===== src/rtl/sifh_pkg.sv =====
// Shared definitions for the SiFH histogram engine.
//  state_t  : engine FSM encoding
//  clog2    : ceiling log2 usable in parameter expressions
//  pix_w    : pixel index width, never below 1
//  sat_inc  : saturating increment for a w-bit counter
package sifh_pkg;

  typedef enum logic [2:0] {
    ST_IDLE  = 3'd0,
    ST_CLEAR = 3'd1,
    ST_ACQ   = 3'd2,
    ST_DRAIN = 3'd3,
    ST_PEAK  = 3'd4,
    ST_DONE  = 3'd5
  } state_t;

  function automatic int unsigned clog2(input int unsigned v);
    int unsigned r;
    r = 0;
    for (int unsigned i = 0; i < 32; i++) begin
      if ((64'd1 << i) < 64'(v)) r = i + 1;
    end
    return r;
  endfunction

  function automatic int unsigned pix_w(input int unsigned pixels);
    return (pixels <= 1) ? 1 : clog2(pixels);
  endfunction

  function automatic logic [31:0] sat_inc(input logic [31:0] v, input int unsigned w);
    logic [31:0] max_v;
    max_v = (32'd1 << w) - 32'd1;
    return (v >= max_v) ? max_v : v + 32'd1;
  endfunction

endpackage


===== src/rtl/sifh_peak_tracker.sv =====
// Running maximum / argmax over one pixel's bin stream.
//  clk, res            : clock, async active-low reset
//  clear               : drop running max and zero the result outputs
//  sample              : data/bin valid this cycle
//  emit                : this sample is the pixel's last bin; publish result
//  data, bin, pix      : sampled count, its bin, and the pixel being scanned
//  peak_valid          : one-cycle pulse with the published result
//  peak_pix/bin/count  : published result, held until the next emit/clear
module sifh_peak_tracker #(
  parameter int unsigned BIN_W  = 10,
  parameter int unsigned PIX_W  = 2,
  parameter int unsigned PEAK_W = 8
) (
  input  logic              clk,
  input  logic              res,
  input  logic              clear,
  input  logic              sample,
  input  logic              emit,
  input  logic [PEAK_W-1:0] data,
  input  logic [BIN_W-1:0]  bin,
  input  logic [PIX_W-1:0]  pix,
  output logic              peak_valid,
  output logic [PIX_W-1:0]  peak_pix,
  output logic [BIN_W-1:0]  peak_bin,
  output logic [PEAK_W-1:0] peak_count
);

  logic [PEAK_W-1:0] max_q;
  logic [BIN_W-1:0]  arg_q;
  logic              greater;
  logic [PEAK_W-1:0] cand_count;
  logic [BIN_W-1:0]  cand_bin;

  // Strict compare keeps the lowest bin on ties; max starts at 0 so an
  // empty histogram reports bin 0, count 0.
  always_comb begin
    greater    = sample && (data > max_q);
    cand_count = greater ? data : max_q;
    cand_bin   = greater ? bin  : arg_q;
  end

  always_ff @(posedge clk or negedge res) begin
    if (!res) begin
      max_q      <= '0;
      arg_q      <= '0;
      peak_valid <= 1'b0;
      peak_pix   <= '0;
      peak_bin   <= '0;
      peak_count <= '0;
    end else begin
      // Emit also restarts the tracker so the next pixel's bin 0 can be
      // sampled in the very next cycle.
      if (clear || emit) begin
        max_q <= '0;
        arg_q <= '0;
      end else if (greater) begin
        max_q <= data;
        arg_q <= bin;
      end
      peak_valid <= emit;
      if (emit) begin
        peak_pix   <= pix;
        peak_bin   <= cand_bin;
        peak_count <= cand_count;
      end else if (clear) begin
        peak_pix   <= '0;
        peak_bin   <= '0;
        peak_count <= '0;
      end
    end
  end

endmodule


===== src/rtl/sifh_hist_engine.sv =====
// Multi-pixel SPAD dToF histogram engine over an external 1R1W RAM.
//  clk, res                 : clock, async active-low reset
//  start, laser_sync        : frame start pulse, acquisition-end pulse
//  ts_valid/ts_ready        : timestamp handshake (ready only while acquiring)
//  ts_data, ts_pix          : timestamp and source pixel
//  ram_raddr/re/rdata       : RAM read port, data valid one cycle after re
//  ram_waddr/we/wdata       : RAM write port
//  peak_valid/pix/bin/count : per-pixel peak result
//  busy, done               : engine active, end-of-frame pulse
module sifh_hist_engine import sifh_pkg::*; #(
  parameter  int unsigned NP        = 10,
  parameter  int unsigned BIN_SHIFT = 0,
  parameter  int unsigned PIXELS    = 4,
  parameter  int unsigned PEAK_W    = 8,
  parameter  int unsigned ACQ_NUM   = 1024,
  localparam int unsigned BIN_W     = NP - BIN_SHIFT,
  localparam int unsigned PIX_W     = pix_w(PIXELS),
  localparam int unsigned ADDR_W    = PIX_W + BIN_W
) (
  input  logic              clk,
  input  logic              res,
  input  logic              start,
  input  logic              laser_sync,
  input  logic              ts_valid,
  output logic              ts_ready,
  input  logic [NP-1:0]     ts_data,
  input  logic [PIX_W-1:0]  ts_pix,
  output logic [ADDR_W-1:0] ram_raddr,
  output logic              ram_re,
  input  logic [PEAK_W-1:0] ram_rdata,
  output logic [ADDR_W-1:0] ram_waddr,
  output logic              ram_we,
  output logic [PEAK_W-1:0] ram_wdata,
  output logic              peak_valid,
  output logic [PIX_W-1:0]  peak_pix,
  output logic [BIN_W-1:0]  peak_bin,
  output logic [PEAK_W-1:0] peak_count,
  output logic              busy,
  output logic              done
);

  localparam int unsigned SYNC_W = clog2(ACQ_NUM) + 1;
  localparam logic [ADDR_W-1:0] LAST_ADDR = ADDR_W'((PIXELS << BIN_W) - 1);
  localparam logic [BIN_W-1:0]  LAST_BIN  = '1;
  localparam logic [PIX_W-1:0]  LAST_PIX  = PIX_W'(PIXELS - 1);
  localparam logic [SYNC_W-1:0] SYNC_LAST = SYNC_W'(ACQ_NUM - 1);

  state_t state, state_nxt;

  logic [ADDR_W-1:0] cnt;
  logic [SYNC_W-1:0] sync_cnt;
  logic              scan_done;
  logic              start_go;
  logic              accept;

  logic              s1_valid;
  logic [ADDR_W-1:0] s1_addr;
  logic [PEAK_W-1:0] s1_old;
  logic [PEAK_W-1:0] s1_wdata;
  logic              fwd_valid;
  logic [ADDR_W-1:0] fwd_addr;
  logic [PEAK_W-1:0] fwd_data;

  logic              rd_valid;
  logic [ADDR_W-1:0] rd_addr;

  assign start_go = (state == ST_IDLE) && start;
  assign accept   = (state == ST_ACQ) && ts_valid && (32'(ts_pix) < PIXELS);

  // State register
  always_ff @(posedge clk or negedge res) begin
    if (!res) state <= ST_IDLE;
    else      state <= state_nxt;
  end

  // Next-state logic
  always_comb begin
    state_nxt = state;
    case (state)
      ST_IDLE:  if (start) state_nxt = ST_CLEAR;
      ST_CLEAR: if (cnt == LAST_ADDR) state_nxt = ST_ACQ;
      ST_ACQ:   if (laser_sync && (sync_cnt == SYNC_LAST)) state_nxt = ST_DRAIN;
      ST_DRAIN: state_nxt = ST_PEAK;
      // Leave only once the last pixel's result has actually been published.
      ST_PEAK:  if (peak_valid && (peak_pix == LAST_PIX)) state_nxt = ST_DONE;
      ST_DONE:  state_nxt = ST_IDLE;
      default:  state_nxt = ST_IDLE;
    endcase
  end

  // Output logic
  always_comb begin
    ts_ready  = 1'b0;
    busy      = (state != ST_IDLE);
    done      = (state == ST_DONE);
    ram_re    = 1'b0;
    ram_raddr = '0;
    ram_we    = 1'b0;
    ram_waddr = '0;
    ram_wdata = '0;
    case (state)
      ST_CLEAR: begin
        ram_we    = 1'b1;
        ram_waddr = cnt;
      end
      ST_ACQ:   ts_ready = 1'b1;
      ST_PEAK: begin
        ram_re    = !scan_done;
        ram_raddr = cnt;
      end
      default: ;
    endcase
    if (accept) begin
      ram_re    = 1'b1;
      ram_raddr = {ts_pix, ts_data[NP-1:BIN_SHIFT]};
    end
    if (s1_valid) begin
      ram_we    = 1'b1;
      ram_waddr = s1_addr;
      ram_wdata = s1_wdata;
    end
  end

  // Clear/scan address counter, sync counter and scan-complete flag
  always_ff @(posedge clk or negedge res) begin
    if (!res) begin
      cnt       <= '0;
      sync_cnt  <= '0;
      scan_done <= 1'b0;
    end else begin
      case (state)
        ST_IDLE: if (start) begin
          cnt       <= '0;
          sync_cnt  <= '0;
          scan_done <= 1'b0;
        end
        ST_CLEAR: cnt <= (cnt == LAST_ADDR) ? '0 : cnt + 1'b1;
        ST_ACQ:   if (laser_sync) sync_cnt <= sync_cnt + 1'b1;
        ST_PEAK:  if (!scan_done) begin
          if (cnt == LAST_ADDR) scan_done <= 1'b1;
          else                  cnt       <= cnt + 1'b1;
        end
        default: ;
      endcase
    end
  end

  // The RAM is read-first, so a hit on the address written in the previous
  // cycle reads stale data; take the value just written instead.
  always_comb begin
    s1_old   = (fwd_valid && (fwd_addr == s1_addr)) ? fwd_data : ram_rdata;
    s1_wdata = PEAK_W'(sat_inc(32'(s1_old), PEAK_W));
  end

  // RMW pipeline and peak-scan read tracking
  always_ff @(posedge clk or negedge res) begin
    if (!res) begin
      s1_valid  <= 1'b0;
      s1_addr   <= '0;
      fwd_valid <= 1'b0;
      fwd_addr  <= '0;
      fwd_data  <= '0;
      rd_valid  <= 1'b0;
      rd_addr   <= '0;
    end else begin
      s1_valid  <= accept;
      s1_addr   <= {ts_pix, ts_data[NP-1:BIN_SHIFT]};
      fwd_valid <= s1_valid;
      fwd_addr  <= s1_addr;
      fwd_data  <= s1_wdata;
      rd_valid  <= (state == ST_PEAK) && !scan_done;
      rd_addr   <= cnt;
    end
  end

  sifh_peak_tracker #(
    .BIN_W (BIN_W),
    .PIX_W (PIX_W),
    .PEAK_W(PEAK_W)
  ) u_tracker (
    .clk       (clk),
    .res       (res),
    .clear     (start_go),
    .sample    (rd_valid),
    .emit      (rd_valid && (rd_addr[BIN_W-1:0] == LAST_BIN)),
    .data      (ram_rdata),
    .bin       (rd_addr[BIN_W-1:0]),
    .pix       (rd_addr[ADDR_W-1:BIN_W]),
    .peak_valid(peak_valid),
    .peak_pix  (peak_pix),
    .peak_bin  (peak_bin),
    .peak_count(peak_count)
  );

endmodule


===== config.mk =====
export PLATFORM = asap7
export DESIGN_NAME = sifh_hist_engine
export DESIGN_NICKNAME = d
export VERILOG_FILES = /design/src/rtl/sifh_pkg.sv /design/src/rtl/sifh_peak_tracker.sv /design/src/rtl/sifh_hist_engine.sv
export SDC_FILE = /design/constraint.sdc
export NUM_CORES = 1
export LEC_CHECK = 0
export BUFFER_PORTS_ARGS = -buffer_cell BUFx2_ASAP7_75t_R
export CAP_MARGIN = 5
export CORE_MARGIN = 1.5
export CORE_UTILIZATION = 54
export CORNER = BC
export DETAILED_ROUTE_END_ITERATION = 8
export GPL_TIMING_DRIVEN = 0
export PLACE_DENSITY = 0.89
export SLEW_MARGIN = 15
export SYNTH_ARGS = -nofsm -noshare
export SYNTH_HDL_FRONTEND = slang
export SYNTH_SLANG_ARGS = --single-unit
export TNS_END_PERCENT = 1

===== constraint.sdc =====
# times in ps, capacitances in fF
create_clock -name clk -period 680 [get_ports clk]
set_input_delay 102 -clock clk [delete_from_list [all_inputs] [get_ports clk]]
set_output_delay 102 -clock clk [all_outputs]
set_load 2 [all_outputs]

# == After elaboration in Yosys (flattened, before gate mapping) ==
# Cells that the tools add are included.
# totals
output_inout_bits,58
elab_cells,98
regBits,113
input_bits,25
# op_classes
eq_ne,17
n_reduce_logical,20
add_sub_neg,3
order_cmp,2
mux,39
# ops
cell,count
two-way mux 12 bit,8
two-way mux 8 bit,7
two-way mux 10 bit,4
one-hot mux 12 bit (3 select lines),1
two-way mux 11 bit,2
one-hot mux 11 bit (2 select lines),1
one-hot mux 3 bit (5 select lines),1
"adder 12 x 1 -> 12 bit, second input constant",1
== test 12 bit,1
"== test 12 bit, second input constant",1
two-way mux 3 bit,4
"inequality test 2 bit, second input constant",6
"adder 11 x 1 -> 11 bit, second input constant",1
"== test 11 x 10 -> 1 bit, second input constant",1
"== test 10 bit, second input constant",1
"adder 8 x 1 -> 8 bit, second input constant",1
">= comparator 8 bit, second input constant",1
greater-than comparator 8 bit,1
logical AND 1 bit,8
two-way mux 1 bit,8
AND reduction 4 bit,2
"== test 3 x 2 -> 1 bit, second input constant",2
"== test 3 bit, second input constant",2
nonzero test 2 bit,3
other kinds (11),13

# == Depth between registers and ports, before layout ==
# depth
depth_word,6
ltp_mapped,10
mapped_depth_nobuf,7

# == Modules after synthesis ==
# A second synthesis with hierarchy kept.
# unflattened
cells_unflattened,641
area_unflattened_um2,94.595
# modules_own_cells
mod,instances,area_each_um2,cells_each,seq_area_each_um2
sifh_hist_engine,1,55.637,377,28.052
sifh_peak_tracker,1,38.958,264,14.784

# == Worst setup path after synthesis ==
# No wires, ideal clock.
# synth_path
path_kind,register to output
startpoint,register s1_addr[10]
endpoint,output ram_wdata[5]
path_buffers,1
path_slack_ps,333.4
arrival_time_ps,244.6
required_time_ps,578.0
path_stages_with_launch,9
path_cell_list,DFFASRHQNx1 XOR2x2 AO221x1 OR4x1 BUFx6f OR5x1 AO22x2 OR5x1 AND3x2
# synth_via
elab_chain_len,6
elab_cells_between_ends,7
cone_classes,add/sub (1); order compare (1); eq/ne (1); mux (3); reduce/logical (1)
# synth_rtl
item,line_no,rtl
from (decl),sifh_hist_engine.sv:57,logic [ADDR_W-1:0] s1_addr;
from (signal assigned),sifh_hist_engine.sv:167,"s1_addr <= {ts_pix, ts_data[NP-1:BIN_SHIFT]};"
== test 12 bit *,sifh_hist_engine.sv:151,s1_old = (fwd_valid && (fwd_addr == s1_addr)) ? fwd_data : ram_rdata;
logical AND 1 bit *,sifh_hist_engine.sv:151,
two-way mux 8 bit *,sifh_hist_engine.sv:151,
adder 8 x 1 -> 8 bit or >= comparator 8 bit (tied branches),sifh_pkg.sv:33,return (v >= max_v) ? max_v : v + 32'd1;
two-way mux 8 bit *,sifh_pkg.sv:33,
two-way mux 8 bit *,sifh_hist_engine.sv:117,if (s1_valid) begin
to (decl),sifh_hist_engine.sv:33,"output logic [PEAK_W-1:0] ram_wdata,"
# Every way passes the cells marked *; elsewhere a longest branch is shown, timed or not.

# == Final worst setup path ==
# layout_path
startpoint,register s1_addr[0]
endpoint,output ram_wdata[5]
# The elaborated chain is that of the path after synthesis.

==> flow_metrics.tcl <==
set metrics [dict create \
    start_util_pct 55.7 \
    yosysMostFrequentCell "DFFASRHQNx1" \
    start_kind "flop" \
    yosys-top-cells-count "DFFASRHQNx1, INVx1, NOR2x1, AO21x1, OAI22x1" \
    fmax_mhz 2260 \
    holdBufCountCts 0 \
    synth.yosys.warnings 1 \
    cp_top_family "simple AND/OR/NAND/NOR gates" \
    min_path_cells 1 \
    timing.rr.start "cnt[0]$_DFFE_PN0P_" \
    wl_um 1800 \
    htree_levels 4 \
    powerDensity_nw_per_um2 6450 \
    worst_pin_slew_ps 76.7 \
    clock_tree.root_cell "BUFx4" \
    ys_seq_area_share_pct 50.8 \
    switchingPower_mw 0.191 \
    setup_viol 0 \
    cts_buffers 17 \
    worstSetupEndpointType "output port" \
    drv_cap 0 \
    worstPathRequired_ps 578 \
    final_util_pct 68.6 \
    cts_tree "done" \
    ios 83 \
    synth_cell_type_count 41 \
    grt_usage_pct 9.21 \
    drive_gt1_share_pct 28.8 \
    power_frac_comb_pct 16.5 \
    worstSetupPathType "flop to output port" \
    diodes 0 \
    dieArea_um2 240 \
    cp.arrival_ps 340 \
    die_h_um 15.5 \
    critical_path.cell_chain "XOR2x2 -> AO21x1 -> OR4x1 -> BUFx6f -> OR5x1 -> AO22x2 -> OR5x1 -> AND3x2 -> BUFx2" \
    hold_path_end "u_tracker.peak_pix[1]$_DFFE_PN0P_" \
    slew_headroom_pct 76.0 \
    remaining_drc_errors 0 \
    wl_per_cell_um 2.09 \
    pwr-share-seq_pct 33.7 \
    grt_max_degree 46 \
    ctsResizeCount 0 \
    grt_overflow 0 \
    fin_crit_sh_pct 65.1 \
    p_int_mw 0.479 \
    area_growth_pct 23.2 \
    syn_area_um2 84.4 \
    firstDrtPassIters 4 \
    fin_nets 783 \
    synth_area_per_cell_um2 0.154 \
    cts.path.max_buffers 2 \
    hpwl_um 1380 \
    grt_pass1_vias 5715 \
    r2r-end "cnt[4]$_DFFE_PN0P_" \
    r2r_slack_ps 401 \
    rsz0062_at_grt "false" \
    cp_common_cell "OR5x1" \
    routed-wl-m4_um 188 \
    fin_skew_ps 6.03 \
    power.total_mw 0.670 \
    synth_top_area_share_pct 50.8 \
    die_w_um 15.5 \
    cpMaxStageDelayCell "DFFASRHQNx1" \
    synth_cells 548 \
    finalCriticalPeriod_ps 442 \
    synth_top_area_cell "DFFASRHQNx1" \
    async_flop_share_pct 100 \
    cts_setup_buffers 0 \
    swShare_pct 28.5 \
    slew_viol_final 0 \
    path_buf_inv 2 \
    leakage_nw 49.3 \
    path_max_fanout 7 \
    io_buffers 77 \
    rr_worst_depth 8 \
    clkPwrFrac_pct 49.8 \
    num_vias 6158 \
    hold_viol 0 \
    wl_m2_um 583 \
    antenna_left 0 \
    place_congestion 0.574 \
    cts.clk_slew.worst_paths_ps 10 \
    status "finished, final reports clean" \
    ys_ff_latch 113 \
    wl_m3_um 978 \
    hp-start "rd_addr[11]$_DFF_PN0_" \
    cts_sinks 113 \
    vias_per_cell 7.15 \
    setup_tns_ps 0 \
    clk_latency_ps 64 \
    max-vdd-ir-drop_mv 2.27 \
    core_area_um2 152 \
    grt_pass1_wl_um 2880 \
    max_stage_delay_ps 54 \
    fp-row-count 45 \
    hp-class "flop to flop" \
    synth_area_leaders "DFFASRHQNx1, OAI22x1, NOR2x1" \
    drt-initial-drc-count 188 \
    synthFlopType "DFFASRHQNx1" \
]
per-layer routing:
layer,up-vias,global-route usage [%],share of wire [%]
M6,0,0,0
M5,0,2.26,2.6
M4,67,3.23,10
M7,-,0,0
M3,492,20.2,54
M1,2186,-,-
M2,3413,19.0,32
power groups by stage:
| stage | clock network (mW) | registers [mW] | logic [mW] |
|---|---|---|---|
| floorplan | 0 | 0.225 | 0.0811 |
| detailed placement | 0 | 0.229 | 0.109 |
| global placement | 0 | 0.228 | 0.106 |
| finish | 0.334 | 0.226 | 0.110 |
| global route | 0.345 | 0.227 | 0.115 |
| CTS | 0.334 | 0.226 | 0.110 |
cells in the final DEF (no fill, tap or decap), types with 7 or more instances in the layout:
cell type and instances:
OR4x1 11, INVx1 72, AND2x2 17, OR5x1 8
OA21x2 18, NAND2x1 22, AO32x1 13, OR3x1 13
XOR2x2 9, DFFASRHQNx1 113, BUFx2 106, TIEHIx1 113
AND3x1 19, AO21x1 40, NOR2x1 44, AOI21x1 7
OR2x2 10, XNOR2x2 10, OAI22x1 35, OAI21x1 18
BUFx12 7, BUFx10 16
kinds of logic (layout without fill, tap and decap cells):
logic type / count (synthesis) / count (layout) / synth area share [%]
adders and majority gates: 1 / 1 / 0.155
other: 1 / 113 / 0.0518
buffers and inverters: 107 / 218 / 6.86
AOI/OAI and AO/OA: 151 / 151 / 21.3
and+or+nand+nor: 156 / 156 / 17.3
xor gates and xnor gates: 19 / 19 / 3.61
DFF: 113 / 113 / 50.8
worst max path at each step:
stage	endpoint	startpoint	slack [ps]	depth (start not counted)
after global placement	ram_wdata[5]	s1_addr[0]$_DFF_PN0_	309	9
after CTS	ram_wdata[5]	s1_addr[0]$_DFF_PN0_	239	9
after detailed placement	ram_wdata[5]	s1_addr[1]$_DFF_PN0_	306	8
after floorplan	ram_wdata[5]	s1_addr[10]$_DFF_PN0_	333	8
final	ram_wdata[5]	s1_addr[0]$_DFF_PN0_	238	9
after global routing	ram_wdata[5]	s1_addr[0]$_DFF_PN0_	229	9
metrics by stage:
step                worst slack [ps]  area [µm²]  hold slack, ps  std cells
finish                           238         104            33.6        861
global route                     229         104            35.4        861
detailed placement               306        98.2            35.3        829
CTS                              239         104            34.9        861
global placement                 309        97.5            35.1        827
floorplan                        333        89.3            34.3        660
sequential cells by signal, indices dropped and copies added (netlist names):
signal / count
scan_done: 1
sync_cnt: 11
fwd_addr: 12
s1_addr: 12
u_tracker.peak_bin: 10
state: 3
s1_valid: 1
u_tracker.peak_pix: 2
fwd_data: 8
cnt: 12
u_tracker.arg_q: 10
u_tracker.peak_valid: 1
rd_valid: 1
rd_addr: 12
u_tracker.max_q: 8
fwd_valid: 1
u_tracker.peak_count: 8
worst reg2reg max path, stage delays in order, from the launching register on:
cell and delay, ps:
DFFASRHQNx1 55, OR5x1 37, BUFx2 23, OR4x1 40, AO21x1 27, NAND2x1 13, BUFx3 22, OR3x2 25
OA211x2 23
layout make-up:
cell class	instances	area [µm²]
clock buffer	27	5.42
tap	90	2.62
multi-input combinational	327	35.7
inverter	74	3.27
timing repair buffer	79	6.27
clock inverter	5	0.379
sequential	113	42.8
fill	678	47.6
buffer	33	2.52
tie	113	4.94
No activity file was read; power rests on OpenSTA's default activity.
